### src/rtl/uart_rx_if.sv
// Receive-side handshake between uart_rx and its byte consumer.
// The master drives the held byte and event pulses; the slave accepts bytes via rx_ready.
interface uart_rx_if;
  logic [7:0] rx_data_out;
  logic       rx_valid;
  logic       rx_ready;
  logic       frame_err;
  logic       overrun;

  modport master (
    output rx_data_out,
    output rx_valid,
    output frame_err,
    output overrun,
    input  rx_ready
  );

  modport slave (
    input  rx_data_out,
    input  rx_valid,
    input  frame_err,
    input  overrun,
    output rx_ready
  );
endinterface

### src/rtl/uart_rx.sv
// 8N1 UART receiver with a single-byte holding register, framing-error and overrun pulses.
//
// state | meaning
// IDLE  | waiting for a 1->0 edge on the synchronized line while enabled
// START | timing to mid start bit to reject glitches
// DATA  | sampling 8 data bits, LSB first, one per bit time
// STOP  | sampling the stop bit, then load / overrun / framing error
module uart_rx #(
  parameter int CLKS_PER_BIT = 16
) (
  input  logic     clk,
  input  logic     rst_n,
  input  logic     rxd,
  input  logic     rx_enable,
  uart_rx_if.master rx_bus
);

  localparam int CW = $clog2(CLKS_PER_BIT);
  localparam logic [CW-1:0] CNT_HALF = CW'(CLKS_PER_BIT / 2 - 1);
  localparam logic [CW-1:0] CNT_LAST = CW'(CLKS_PER_BIT - 1);

  typedef enum logic [1:0] {
    IDLE  = 2'd0,
    START = 2'd1,
    DATA  = 2'd2,
    STOP  = 2'd3
  } state_t;

  state_t        state, state_n;
  logic [CW-1:0] cnt, cnt_n;
  logic [2:0]    bit_idx, bit_idx_n;
  logic [7:0]    shreg, shreg_n;
  logic          rxd_m, rxd_s, rxd_prev;
  logic          fall;
  logic          free;
  logic          load, frame_err_n, overrun_n;

  // Synchronizer and edge history reset to the idle line level so reset never fakes a start edge.
  always_ff @(posedge clk or negedge rst_n) begin
    if (!rst_n) begin
      rxd_m    <= 1'b1;
      rxd_s    <= 1'b1;
      rxd_prev <= 1'b1;
    end else begin
      rxd_m    <= rxd;
      rxd_s    <= rxd_m;
      rxd_prev <= rxd_s;
    end
  end

  assign fall = rxd_prev & ~rxd_s;
  assign free = ~rx_bus.rx_valid | rx_bus.rx_ready;

  always_ff @(posedge clk or negedge rst_n) begin
    if (!rst_n) begin
      state   <= IDLE;
      cnt     <= '0;
      bit_idx <= '0;
      shreg   <= '0;
    end else begin
      state   <= state_n;
      cnt     <= cnt_n;
      bit_idx <= bit_idx_n;
      shreg   <= shreg_n;
    end
  end

  always_comb begin
    state_n     = state;
    cnt_n       = cnt + 1'b1;
    bit_idx_n   = bit_idx;
    shreg_n     = shreg;
    load        = 1'b0;
    frame_err_n = 1'b0;
    overrun_n   = 1'b0;

    case (state)
      IDLE: begin
        cnt_n = '0;
        if (rx_enable && fall) state_n = START;
      end
      START: begin
        if (cnt == CNT_HALF) begin
          cnt_n     = '0;
          bit_idx_n = '0;
          state_n   = rxd_s ? IDLE : DATA;
        end
      end
      DATA: begin
        if (cnt == CNT_LAST) begin
          cnt_n   = '0;
          shreg_n = {rxd_s, shreg[7:1]};
          if (bit_idx == 3'd7) state_n = STOP;
          else                 bit_idx_n = bit_idx + 3'd1;
        end
      end
      STOP: begin
        if (cnt == CNT_LAST) begin
          cnt_n   = '0;
          state_n = IDLE;
          if (!rxd_s)    frame_err_n = 1'b1;
          else if (free) load        = 1'b1;
          else           overrun_n   = 1'b1;
        end
      end
      default: state_n = IDLE;
    endcase

    // Disable aborts silently; the holding register is left alone.
    if (!rx_enable && state != IDLE) begin
      state_n     = IDLE;
      cnt_n       = '0;
      load        = 1'b0;
      frame_err_n = 1'b0;
      overrun_n   = 1'b0;
    end
  end

  always_ff @(posedge clk or negedge rst_n) begin
    if (!rst_n) begin
      rx_bus.rx_data_out <= 8'h00;
      rx_bus.rx_valid    <= 1'b0;
      rx_bus.frame_err   <= 1'b0;
      rx_bus.overrun     <= 1'b0;
    end else begin
      rx_bus.frame_err <= frame_err_n;
      rx_bus.overrun   <= overrun_n;
      if (load) begin
        rx_bus.rx_data_out <= shreg;
        rx_bus.rx_valid    <= 1'b1;
      end else if (rx_bus.rx_valid && rx_bus.rx_ready) begin
        rx_bus.rx_valid <= 1'b0;
      end
    end
  end

endmodule

### src/flat_wrapper.sv
// flat-port wrapper written by rule: the top's interface ports become plain ports
module uart_rx_flat 
#(
  parameter int CLKS_PER_BIT = 16
)
  (clk, rst_n, rxd, rx_enable, rx_bus_rx_data_out, rx_bus_rx_valid, rx_bus_frame_err, rx_bus_overrun, rx_bus_rx_ready);
  uart_rx_if rx_bus_i ();
  input  logic clk;
  input  logic rst_n;
  input  logic rxd;
  input  logic rx_enable;
  output wire logic [$bits(rx_bus_i.rx_data_out)-1:0] rx_bus_rx_data_out;
  output wire logic [$bits(rx_bus_i.rx_valid)-1:0] rx_bus_rx_valid;
  output wire logic [$bits(rx_bus_i.frame_err)-1:0] rx_bus_frame_err;
  output wire logic [$bits(rx_bus_i.overrun)-1:0] rx_bus_overrun;
  input wire logic [$bits(rx_bus_i.rx_ready)-1:0] rx_bus_rx_ready;
  assign rx_bus_rx_data_out = rx_bus_i.rx_data_out;
  assign rx_bus_rx_valid = rx_bus_i.rx_valid;
  assign rx_bus_frame_err = rx_bus_i.frame_err;
  assign rx_bus_overrun = rx_bus_i.overrun;
  assign rx_bus_i.rx_ready = rx_bus_rx_ready;
  uart_rx #(.CLKS_PER_BIT(CLKS_PER_BIT)) u_core (.clk(clk), .rst_n(rst_n), .rxd(rxd), .rx_enable(rx_enable), .rx_bus(rx_bus_i));
endmodule
### config.mk
export PLATFORM = ihp-sg13g2
export DESIGN_NAME = uart_rx_flat
export DESIGN_NICKNAME = d
export VERILOG_FILES = /design/src/rtl/uart_rx_if.sv /design/src/rtl/uart_rx.sv /design/src/flat_wrapper.sv
export SDC_FILE = /design/constraint.sdc
export NUM_CORES = 1
export LEC_CHECK = 0
export BUFFER_PORTS_ARGS = -buffer_cell sg13g2_buf_4
export CORE_ASPECT_RATIO = 0.75
export CORE_MARGIN = 18
export CORE_UTILIZATION = 40
export CTS_BUF_LIST = sg13g2_buf_4
export DETAILED_ROUTE_END_ITERATION = 8
export GPL_TIMING_DRIVEN = 0
export HOLD_SLACK_MARGIN = 0.08
export MAX_ROUTING_LAYER = Metal4
export PLACE_DENSITY = 0.62
export SLEW_MARGIN = 20
export SYNTH_ARGS = -nofsm -noshare
export SYNTH_HDL_FRONTEND = slang
export SYNTH_SLANG_ARGS = --single-unit
### constraint.sdc
create_clock -name clk -period 1.5 [get_ports clk]
set_input_delay 0.075 -clock clk [delete_from_list [all_inputs] [get_ports clk]]
set_output_delay 0.075 -clock clk [all_outputs]
set_load 0.005 [all_outputs]
* Yosys cells after proc, flatten, opt, wreduce, memory -nomap -nowiden
Index checks and enable logic that the tools add are counted.
** Storage, ports and cells
- Output and inout bits :: 11
- Register bits after elaboration :: 31
- Input bits :: 5
- Logic and storage cells :: 75
** Operators by class
- Multiplexer cells :: 32
- Equality and inequality tests :: 14
- Bitwise operators :: 4
- Reductions and logical operators :: 12
- $add $sub $neg :: 2
** Operators with widths (number)
- $mux 1 :: 16
- $ne 3x1->1 const B :: 5
- $mux 2 :: 7
- $mux 4 :: 3
- $pmux 4 s3 :: 1
- $mux 3 :: 3
- $pmux 2 s4 :: 1
- $pmux 3 s2 :: 1
- $reduce_bool 2->1 :: 3
- $reduce_and 5->1 :: 1
- $add 4x1->4 const B :: 1
- $eq 2x2->1 const B :: 2
- $eq 4x3->1 const B :: 1
- $eq 4x4->1 const B :: 1
- $ne 2x1->1 const B :: 2
- $reduce_and 4->1 :: 1
- $add 3x1->3 const B :: 1
- $eq 3x3->1 const B :: 1
- $logic_and 1x1->1 :: 3
- $eq 2x1->1 const B :: 1
- $logic_not 2->1 :: 1
- $ne 2x2->1 const B :: 1
- $not 1->1 :: 2
- $reduce_and 2->1 :: 1
- other kinds (4) :: 4

* Logic depth before layout (Yosys ltp)
Gate-level depths: netlist of run 1.
- Depth in word-level cells :: 8
- Depth in mapped cells :: 6

* Worst setup path after synthesis of run 1
No wires, ideal clock.
- Path kind :: register -> register
- Start point :: reg u_core.cnt[0]
- End point :: reg u_core.rx_bus.rx_data_out[7] (netlist name)
- Setup slack :: 0.460 ns
- Stages on the path, launching flop included :: 7
- Arrival time :: 0.918 ns
- Path buffers :: 2
- Data required time :: 1.378 ns
- Cells stage by stage :: dfrbpq_1 and3_1 buf_8 nand4_1 nor2b_2 buf_8 mux2_1
** On the way
- Word-level cells in the longest chain between the ends :: 4
** RTL lines
- start: declaration :: RTL line uart_rx.sv:30 : logic [CW-1:0] cnt, cnt_n;
- start signal: assignment :: RTL line uart_rx.sv:62 : cnt <= cnt_n;
- $eq 4x4->1 :: RTL line uart_rx.sv:98 : if (cnt == CNT_LAST) begin
- $mux 1 :: RTL line uart_rx.sv:98
- $mux 1 :: RTL line uart_rx.sv:77 : case (state)
- $mux 1 :: RTL line uart_rx.sv:110 : if (!rx_enable && state != IDLE) begin
Every way passes these cells.
A chain may end at the register's enable or synchronous reset.

* Final worst setup path of run 1
- Start point :: reg u_core.cnt[0]
- End point :: reg u_core.shreg[2]
** On the way
- Word-level cells in the longest chain between the ends :: 2
** RTL lines
- $eq 4x4->1 :: RTL line uart_rx.sv:90 : if (cnt == CNT_LAST) begin
- $reduce_and 2->1 (no source line)
- end signal: assignment :: RTL line uart_rx.sv:64 : shreg <= shreg_n;
- end: declaration :: RTL line uart_rx.sv:32 : logic [7:0] shreg, shreg_n;
Every way passes these cells.

==> flow_summary.json, run 1 <==
{
  "report.final.slew_viol_count": 0,
  "final_layout_size_suffix_gt1_share_pct": 20.4,
  "seqPwrFrac_pct": 72.0,
  "hold_ws_ps": 86.7,
  "critPathLaunchType": "register",
  "numCtsBuffers": 9,
  "wl_um": 3460,
  "postRouteAntennaNets": 0,
  "synth.top_cells.by_count": "31 x dfrbpq_1, 15 x mux2_1, 9 x nand2_1, 9 x nor2_1, 7 x o21ai_1",
  "ys_seq_area_share_pct": 63.6,
  "start_util_pct": 41.9,
  "syn_area_per_cell_um2": 22.3,
  "setup_tns_ps": 0,
  "switching_share_pct": 13.1,
  "crit_path_end_kind": "register",
  "grtUsageTotal_pct": 5.89,
  "timing.fmax_mhz": 762,
  "fin_util_pct": 49.7,
  "grt_pass1_vias": 951,
  "crit_chain": "nand3_1 > nor3_1 > buf_2 > buf_1 > mux2_1",
  "finalWorstSetupSlack_ps": 188,
  "post-route-min-period_ps": 1310,
  "grt.overflow.total": 0,
  "clk_pin_slew_worst_paths_ps": 40,
  "period_share_pct": 87.4,
  "fin_area_um2": 2830,
  "worstSetupPathType": "register to register",
  "htreeDepth": 3,
  "vdd_drop_max_mv": 3.16,
  "grt_setup_unrepaired": "no",
  "power.switching_uw": 205,
  "drv_cap": 0,
  "die_w_um": 125,
  "ys_warn_count": 1,
  "netlist_top_cells_area": "dfrbpq_1 64%, mux2_1 11%, buf_8 3.0%",
  "slew-limit-headroom_pct": 90.3,
  "num_io_pins": 16,
  "post_cts_resize_count": 0,
  "synth_fp_nets": 112,
  "via_per_inst": 6.04,
  "p_total_mw": 1.56,
  "syn_area_um2": 2390,
  "antenna_found_initial": 0,
  "clock_path_buffers": 2,
  "nets": 148,
  "clkPwrFrac_pct": 25.8,
  "worst_pin_slew_ps": 243,
  "ys_ff_latch": 31,
  "cp_slowest_cell": "dfrbpq_1",
  "critPathBufInv": 2,
  "core_area_um2": 5710,
  "hold_class": "primary input to register",
  "drv_fanout": 0,
  "p_int_mw": 1.36,
  "crit_path_max_fanout": 8,
  "die_y_um": 103,
  "nWellTaps": 0,
  "dr.pass1.iters": 4,
  "yosysMostFrequentCell": "dfrbpq_1",
  "yosys_most_used_dff": "dfrbpq_1",
  "place_ws_ps": 214,
  "synth.distinct_cells": 25,
  "finalHoldViolations": 0,
  "status": "finished, final reports clean",
  "vias": 858,
  "p_leak_nw": 198,
  "grt_max_degree": 9,
  "cpLargestDelayFamily": "simple AND/OR/NAND/NOR gates",
  "nFillCells": 312,
  "dieArea_um2": 12900,
  "required_ps": 1600,
  "cts-root-buf": "buf_4",
  "power_density_nw_per_um2": 551,
  "power_frac_comb_pct": 2.1,
  "diodes": 0,
  "drcViolationCount": 0,
  "avgRoutedWirePerCell_um": 24.4,
  "place_hpwl_um": 2480,
  "synth_cells": 107,
  "setup_viol": 0,
  "skew_ps": 4.34,
  "placed_cell_area_um2": 2670,
  "grt_pass1_wl_um": 5730,
  "cts_tree": "built",
  "worst_ep_arrival_time_ps": 1410,
  "clkSinkCount": 31,
  "area.growth.synth_to_final_pct": 18.6,
  "first_iter_violations": 28,
  "io_buffers": 15,
  "crit_path_max_incr_delay_ps": 230,
  "numPlacedInstances": 130,
  "yosysTopAreaCell": "dfrbpq_1",
  "clock_latency_ps": 210,
  "final_cells": 142,
  "synth_top_area_share_pct": 63.6,
  "rows": 17,
  "gp_congestion": 0.576
}
[layout make-up]
cell class / count / area, um2 / share of cell area, %
flip-flops and latches: 31 / 1520 / 53.6
inverters: 3 / 16.3 / 0.576
plain buffers: 5 / 87.1 / 3.07
repair buffers: 25 / 308 / 10.9
multi-input cells: 68 / 767 / 27.1
clock buffers: 9 / 131 / 4.61
clock inverters: 1 / 5.44 / 0.192
[what timing repair did]
item / 4_1_cts / 5_1_grt
endpoints found under the hold margin: 5 / 0
hold buffers: 2 / 0
setup buffers: 0 / 0
[kinds of logic after synthesis]
group / count (synthesis) / synth area share [%]
compound gates: 16 / 6.53
simple gates: 34 / 12.4
xor+xnor: 3 / 1.82
mux: 15 / 11.4
flops: 31 / 63.6
buf+inv: 8 / 4.33
[per-layer routing]
layer | part of all wire [%] | global-route usage, % | wire, um | up-vias
Metal4 | 1.9 | 0.0732 | 67 | 0
Metal5 | 0 | - | 0 | -
Metal1 | - | - | - | 465
Metal3 | 47 | 7.29 | 1640 | 16
Metal2 | 51 | 9.84 | 1760 | 377
[worst paths after layout]
check                           startpoint                      endpoint  slack (ps)  cells after the start
setup reg to reg             u_core.cnt[0]               u_core.shreg[2]         190                      5
max in group asynchronous            rst_n  u_core.rx_bus.rx_data_out[2]         750                      4
hold reg to reg               u_core.rxd_m                  u_core.rxd_s         190                      0
hold / removal             rx_bus_rx_ready         u_core.rx_bus.overrun          90                      3
setup / recovery             u_core.cnt[0]               u_core.shreg[2]         190                      5
min in group asynchronous            rst_n               u_core.shreg[1]         170                      2
[registers in the layout, summed over array words and instances (netlist names)]
name                       flops
u_core.bit_idx                 3
u_core.cnt                     4
u_core.rx_bus.frame_err        1
u_core.rx_bus.overrun          1
u_core.rx_bus.rx_data_out      8
u_core.rx_bus.rx_valid         1
u_core.rxd_m                   1
u_core.rxd_prev                1
u_core.rxd_s                   1
u_core.shreg                   8
u_core.state                   2
[cells in the final DEF (no fill, tap or decap), types with 2 or more instances in the layout]
master,n
mux2_1,15
buf_1,9
and2_1,3
buf_8,3
buf_4,24
nand3_1,3
nand2_1,9
o21ai_1,7
nor2_1,9
dlygate4sd3_1,2
nand4_1,2
and3_1,2
inv_1,4
a21oi_1,6
xnor2_1,2
dfrbpq_1,31
[power groups by stage]
stage	logic, mW	registers, mW	clock network (mW)
final	0.0335	1.12	0.403
after CTS	0.0338	1.12	0.417
after global routing	0.0374	1.12	0.451
after detailed placement	0.0304	1.14	0
after global placement	0.0258	1.14	0
after floorplan	0.00798	1.14	0
[worst register-to-register path: cells and delay by family, from the launching register on]
| kind | cells | stage delay [ps] |
|---|---|---|
| mux | 1 | 200 |
| buf+inv | 2 | 340 |
| flops | 1 | 230 |
| simple gates | 2 | 410 |
Note: power is estimated with default switching activity, not from simulation.
==> run 2: changes to the inputs <==
--- a/config.mk
+++ b/config.mk
@@ -11,7 +11,6 @@
 export CORE_UTILIZATION = 40
 export CTS_BUF_LIST = sg13g2_buf_4
 export DETAILED_ROUTE_END_ITERATION = 8
-export GPL_TIMING_DRIVEN = 0
 export HOLD_SLACK_MARGIN = 0.08
 export MAX_ROUTING_LAYER = Metal4
 export PLACE_DENSITY = 0.62
==> run 2 against run 1 <==
  * Critical path depth fell by 1
  * Power barely moved
  * Combinational power fell by 4%
  * First-iteration DRC count rose by 71%
  * Largest power group unchanged
  * Flip-flop and latch count did not move
  * Hold slack improved by 13 ps
  * Critical endpoint is now u_core.rx_bus.rx_data_out[0]
  * Highest routed layer unchanged
  * Die area did not move
  * Sequential power barely moved
  * Largest cell class unchanged
  * Non-clock buffer count fell by 4
  * Clock-buffer cell count did not move
  * Clock power barely moved
  * Via count fell by 1.4%
  * Critical path type unchanged
==> flow_summary.json, run 2 (synthesis gave the netlist of run 1 again) <==
{
  "vdd_drop_max_mv": 3.87,
  "first_iter_violations": 48,
  "area.growth.synth_to_final_pct": 15.6,
  "crit_path_max_fanout": 8,
  "critPathLaunchType": "register",
  "final_cell_mix": "31 x dfrbpq_1, 24 x buf_4, 15 x mux2_1",
  "period_share_pct": 84.2,
  "num_io_pins": 16,
  "placed_cell_area_um2": 2580,
  "nFillCells": 323,
  "finalHoldViolations": 0,
  "avgRoutedWirePerCell_um": 23.6,
  "dr_wl_metal3_um": 1530,
  "rows": 17,
  "worst_ep_arrival_time_ps": 1360,
  "worst_pin_slew_ps": 247,
  "grt.overflow.total": 0,
  "finalWorstSetupSlack_ps": 236,
  "htreeDepth": 3,
  "cts_post_setup_buffers_inserted": 0,
  "rrSetupSlack_ps": 240,
  "crit_chain": "and3_1 > nand4_1 > nor2b_2 > mux2_1",
  "setup_tns_ps": 0,
  "grt_pass1_wl_um": 5420,
  "drcViolationCount": 0,
  "report.final.slew_viol_count": 0,
  "power_density_nw_per_um2": 564,
  "status": "finished, final reports clean",
  "cts_tree": "built",
  "start_util_pct": 41.9,
  "metal4_length_um": 26,
  "core_area_um2": 5710,
  "hold_depth": 3,
  "io_buffers": 15,
  "gp_congestion": 0.575,
  "crit_path_end_kind": "register",
  "skew_ps": 4.04,
  "clkSinkCount": 31,
  "postRouteAntennaNets": 0,
  "p_leak_nw": 200,
  "grtUsageTotal_pct": 5.48,
  "crit_end": "u_core.rx_bus.rx_data_out[0]",
  "cp_num_cells": 4,
  "wl_metal2_um": 1700,
  "die_y_um": 103,
  "setup_viol": 0,
  "antenna_found_initial": 0,
  "cp_slowest_cell": "nor2b_2",
  "setup.worst_path.start": "u_core.cnt[0]",
  "place_ws_ps": 234,
  "grt_max_degree": 9,
  "r2r-end": "u_core.rx_bus.rx_data_out[0]",
  "die_w_um": 125,
  "crit_path_max_incr_delay_ps": 260,
  "post_cts_resize_count": 0,
  "worstSetupPathType": "register to register",
  "hold_class": "primary input to register",
  "final_layout_size_suffix_gt1_share_pct": 18.1,
  "wl_um": 3260,
  "fin_util_pct": 48.4,
  "drv_cap": 0,
  "critPathBufInv": 0,
  "clk_pin_slew_worst_paths_ps": 40,
  "cts-root-buf": "buf_4",
  "slew-limit-headroom_pct": 90.1,
  "crit-reg2reg-launch": "u_core.cnt[0]",
  "nWellTaps": 0,
  "clock_path_buffers": 2,
  "clock_latency_ps": 210,
  "layout_commonest_cell": "dfrbpq_1",
  "grt_setup_unrepaired": "no",
  "timing.fmax_mhz": 791,
  "ff2ff_path_depth": 4,
  "numCtsBuffers": 9,
  "nets": 144,
  "via_per_inst": 6.13,
  "fin_area_um2": 2760,
  "drv_fanout": 0,
  "diodes": 0,
  "dr.pass1.iters": 4,
  "cpLargestDelayFamily": "simple AND/OR/NAND/NOR gates",
  "place_hpwl_um": 2470,
  "dieArea_um2": 12900,
  "required_ps": 1590,
  "vias": 846,
  "post-route-min-period_ps": 1260,
  "reg_top3": "u_core.rx_bus.rx_data_out x8, u_core.shreg x8, u_core.cnt x4",
  "grt_pass1_vias": 883
}
[run 2: cell count changes in the layout (fill, tap and decap cells not counted)]
cell           delta
buf_8             -3
buf_1             -1
buf_2             -1
dlygate4sd3_1     +1
[run 2: worst min path at each step]
stage                     from               endpoint  slack, ps
6_report       rx_bus_rx_ready  u_core.rx_bus.overrun        100
5_1_grt        rx_bus_rx_ready  u_core.rx_bus.overrun        100
4_1_cts        rx_bus_rx_ready  u_core.rx_bus.overrun         90
3_5_place_dp      u_core.rxd_m           u_core.rxd_s        190
3_3_place_gp      u_core.rxd_m           u_core.rxd_s        190
2_1_floorplan              rxd           u_core.rxd_m        130
[run 2: repair_timing]
| action | in CTS | in global routing |
|---|---|---|
| setup endpoints to repair | 0 | 0 |
| endpoints found under the hold margin | 11 | 0 |
| hold buffers | 3 | 0 |
[run 2: final cells by class]
class / instances / area (um2) / area share, %
inverter: 3 / 16.3 / 0.591
clock buffer: 9 / 131 / 4.73
timing repair buffer: 26 / 325 / 11.8
clock inverter: 1 / 5.44 / 0.197
sequential: 31 / 1520 / 55.0
multi-input combinational: 68 / 767 / 27.8
[run 2: stage by stage]
stage	instances	hold WS [ps]	power, mW
after floorplan	107	126	1.14
after global placement	125	186	1.16
after detailed placement	125	189	1.16
after CTS	138	93.3	1.57
after global routing	138	100	1.61
final	138	100	1.56
[run 2: worst reg2reg max path, stage by stage, from the launching register on]
cell	delay, ps
dfrbpq_1	230
and3_1	220
nand4_1	220
nor2b_2	260
mux2_1	210
[run 2: metal layers]
metal | track usage, % | up-vias | part of all wire (%)
Metal1 | - | 458 | -
Metal2 | 9.66 | 382 | 52
Metal3 | 6.47 | 6 | 47
Metal4 | 0 | 0 | 0.80
Metal5 | - | - | 0
[run 2: report_power, final]
group          total, mW  switching, mW  internal, mW
Sequential          1.12        0.00337          1.12
Clock              0.403          0.182         0.221
Combinational     0.0320         0.0176        0.0144
==> run 3: changes to the inputs <==
--- a/config.mk
+++ b/config.mk
@@ -5,6 +5,7 @@
 export SDC_FILE = /design/constraint.sdc
 export NUM_CORES = 1
 export LEC_CHECK = 0
+export ABC_AREA = 1
 export BUFFER_PORTS_ARGS = -buffer_cell sg13g2_buf_4
 export CORE_ASPECT_RATIO = 0.75
 export CORE_MARGIN = 18
@@ -13,7 +14,7 @@
 export DETAILED_ROUTE_END_ITERATION = 8
 export HOLD_SLACK_MARGIN = 0.08
 export MAX_ROUTING_LAYER = Metal4
-export PLACE_DENSITY = 0.62
+export PLACE_DENSITY = 0.64
 export SLEW_MARGIN = 20
 export SYNTH_ARGS = -nofsm -noshare
 export SYNTH_HDL_FRONTEND = slang
==> constraint.sdc (replaced) <==
create_clock -name clk -period 1.1 [get_ports clk]
set_input_delay 0.055 -clock clk [delete_from_list [all_inputs] [get_ports clk]]
set_output_delay 0.055 -clock clk [all_outputs]
set_load 0.005 [all_outputs]
==> run 3 against run 2 <==
  * Clock skew about the same
  * Hold slack improved by 94 ps
  * Flip-flop and latch count unchanged
  * Critical endpoint unchanged
  * Largest cell class unchanged
  * Clock-buffer cell count is the same
  * Highest routed layer unchanged
==> flow_summary.json, run 3 <==
{
  "finalWorstSetupSlack_ps": 77.9,
  "multi_input_area_um2": 760,
  "ys_ff_latch": 31,
  "diodes": 0,
  "netlist_top_cells_area": "dfrbpq_1 62%, nand2_1 8.3%, o21ai_1 7.1%",
  "crit_path_max_incr_delay_ps": 350,
  "p_int_mw": 2.09,
  "critPathLaunchType": "primary input",
  "drcViolationCount": 0,
  "num_io_pins": 16,
  "timing.fmax_mhz": 978,
  "grt_max_degree": 9,
  "start_util_pct": 42.3,
  "vias": 996,
  "wl_um": 3540,
  "area.growth.synth_to_final_pct": 18.7,
  "clkSinkCount": 31,
  "layout_commonest_cell": "dfrbpq_1",
  "crit-reg2reg-launch": "u_core.cnt[1]",
  "hold_depth": 0,
  "postRouteAntennaNets": 0,
  "setup_viol": 0,
  "final_layout_size_suffix_gt1_share_pct": 23.0,
  "grt_setup_unrepaired": "no",
  "crit_end": "u_core.rx_bus.rx_data_out[0]",
  "clock_latency_ps": 210,
  "place_ws_ps": 107,
  "skew_ps": 3.54,
  "synth_cells": 136,
  "numPlacedInstances": 159,
  "finalHoldViolations": 0,
  "grt_pass1_wl_um": 6080,
  "worst_ep_arrival_time_ps": 1120,
  "nFillCells": 341,
  "htreeDepth": 3,
  "hold_class": "register to register",
  "power_density_nw_per_um2": 899,
  "nets": 180,
  "post-route-min-period_ps": 1020,
  "cts-root-buf": "buf_4",
  "antenna_found_initial": 0,
  "period_share_pct": 92.9,
  "core_area_um2": 5770,
  "crit_path_end_kind": "register",
  "avgRoutedWirePerCell_um": 20.4,
  "clock_path_buffers": 2,
  "ff2ff_path_depth": 10,
  "cp_slowest_cell": "dlygate4sd3_1",
  "vdd_drop_max_mv": 5.56,
  "yosysMostFrequentCell": "dfrbpq_1",
  "synth_fp_nets": 141,
  "rows": 17,
  "gp_congestion": 0.559,
  "place_hpwl_um": 2650,
  "ys_seq_area_share_pct": 62.3,
  "grtUsageTotal_pct": 6.00,
  "io_buffers": 15,
  "syn_area_per_cell_um2": 17.9,
  "clkPwrFrac_pct": 21.1,
  "yosysTopAreaCell": "dfrbpq_1",
  "setup_tns_ps": 0,
  "syn_area_um2": 2440,
  "status": "finished, final reports clean",
  "die_w_um": 126,
  "dr.pass1.iters": 4,
  "slew-limit-headroom_pct": 90.9,
  "die_y_um": 104,
  "dieArea_um2": 13100,
  "clk_pin_slew_worst_paths_ps": 30,
  "rrSetupSlack_ps": 110,
  "grt.overflow.total": 0,
  "grt_pass1_vias": 1106,
  "via_per_inst": 5.72,
  "seqPwrFrac_pct": 64.7,
  "p_leak_nw": 194,
  "fin_util_pct": 50.2,
  "synth.distinct_cells": 21,
  "worstSetupPathType": "primary input to register",
  "first_iter_violations": 31,
  "numCtsBuffers": 9,
  "r2r-end": "u_core.bit_idx[1]",
  "p_total_mw": 2.60,
  "cts_tree": "built",
  "synth.top_cells.by_count": "31 x dfrbpq_1, 28 x nand2_1, 19 x o21ai_1",
  "worst_pin_slew_ps": 229,
  "nWellTaps": 0,
  "drv_fanout": 0,
  "crit_chain": "dlygate4sd3_1 > buf_4 > nand3_1 > nor2_2 > nand3_1 > buf_2 > mux2_1",
  "final-seq-area_um2": 1520,
  "crit_path_max_fanout": 5,
  "setup.worst_path.start": "rx_enable",
  "required_ps": 1200,
  "report.final.slew_viol_count": 0,
  "power_frac_comb_pct": 14.3,
  "switching_share_pct": 19.9,
  "synth_top_area_share_pct": 62.3,
  "final_cell_mix": "30 x dfrbpq_1, 27 x nand2_1, 26 x buf_4",
  "final_cells": 174,
  "ys_warn_count": 1,
  "drv_cap": 0,
  "yosys_most_used_dff": "dfrbpq_1",
  "path_common_cell": "nand3_1",
  "power.switching_uw": 519,
  "reg_top3": "u_core.rx_bus.rx_data_out x8, u_core.shreg x8, u_core.cnt x4"
}
==> run 3: cell count changes after synthesis, sizes merged, moves of 12 or more <==
| cell | change |
|---|---|
| inv | +13 |
| mux2 | -14 |
| nand2 | +24 |
| o21ai | +12 |
==> run 3: final cells by class <==
class	count	share of cell area, %
Clock inverter	1	0.188
Clock buffer	9	4.51
Inverter	16	3.20
Multi-Input combinational cell	86	26.3
Sequential cell	31	52.5
Timing Repair Buffer	31	13.3
==> run 3: kinds of logic (layout without fill, tap and decap cells) <==
| family | Yosys count | in the layout | synth area share, % |
|---|---|---|---|
| compound gates | 26 | 26 | 9.89 |
| simple gates | 59 | 59 | 20.2 |
| flops | 31 | 31 | 62.3 |
| buf+inv | 19 | 57 | 6.85 |
| mux | 1 | 1 | 0.744 |
==> run 3: how the worst min path moves through the flow <==
stage                             from           end  slack (ps)
final                     u_core.rxd_m  u_core.rxd_s         190
after global routing      u_core.rxd_m  u_core.rxd_s         200
after CTS                 u_core.rxd_m  u_core.rxd_s         200
after detailed placement           rxd  u_core.rxd_m         180
after global placement             rxd  u_core.rxd_m         180
after floorplan                    rxd  u_core.rxd_m         110
==> run 3: routing by layer <==
metal   GRT usage (%)  up-vias  wire [um]
Metal5              -        -          0
Metal4          0.110        0         19
Metal3           6.78        8       1620
Metal2           10.8      451       1900
Metal1              -      537          -
==> run 3: power by group through the flow <==
stage	sequential (mW)	clock [mW]	combinational [mW]
2_1_floorplan	1.70	0	0.241
3_3_place_gp	1.69	0	0.334
3_5_place_dp	1.70	0	0.350
4_1_cts	1.68	0.566	0.361
5_1_grt	1.69	0.614	0.422
6_report	1.68	0.548	0.372
==> run 3: critical path: cells and delay by family <==
kind | cells | cell delay (ps)
buf+inv | 3 | 590
mux | 1 | 130
simple gates | 3 | 350
==> run 3: timing repair <==
action	4_1_cts	5_1_grt
hold buffers	4	0
setup buffers	0	1
setup endpoints to repair	0	7
resized for setup	0	4
endpoints found under the hold margin	8	0
==> run 3: metrics by stage <==
| step | area [um2] | hold WS, ps |
|---|---|---|
| 2_1_floorplan | 2440 | 106 |
| 3_3_place_gp | 2670 | 178 |
| 3_5_place_dp | 2670 | 179 |
| 4_1_cts | 2870 | 195 |
| 5_1_grt | 2900 | 200 |
| 6_report | 2900 | 194 |
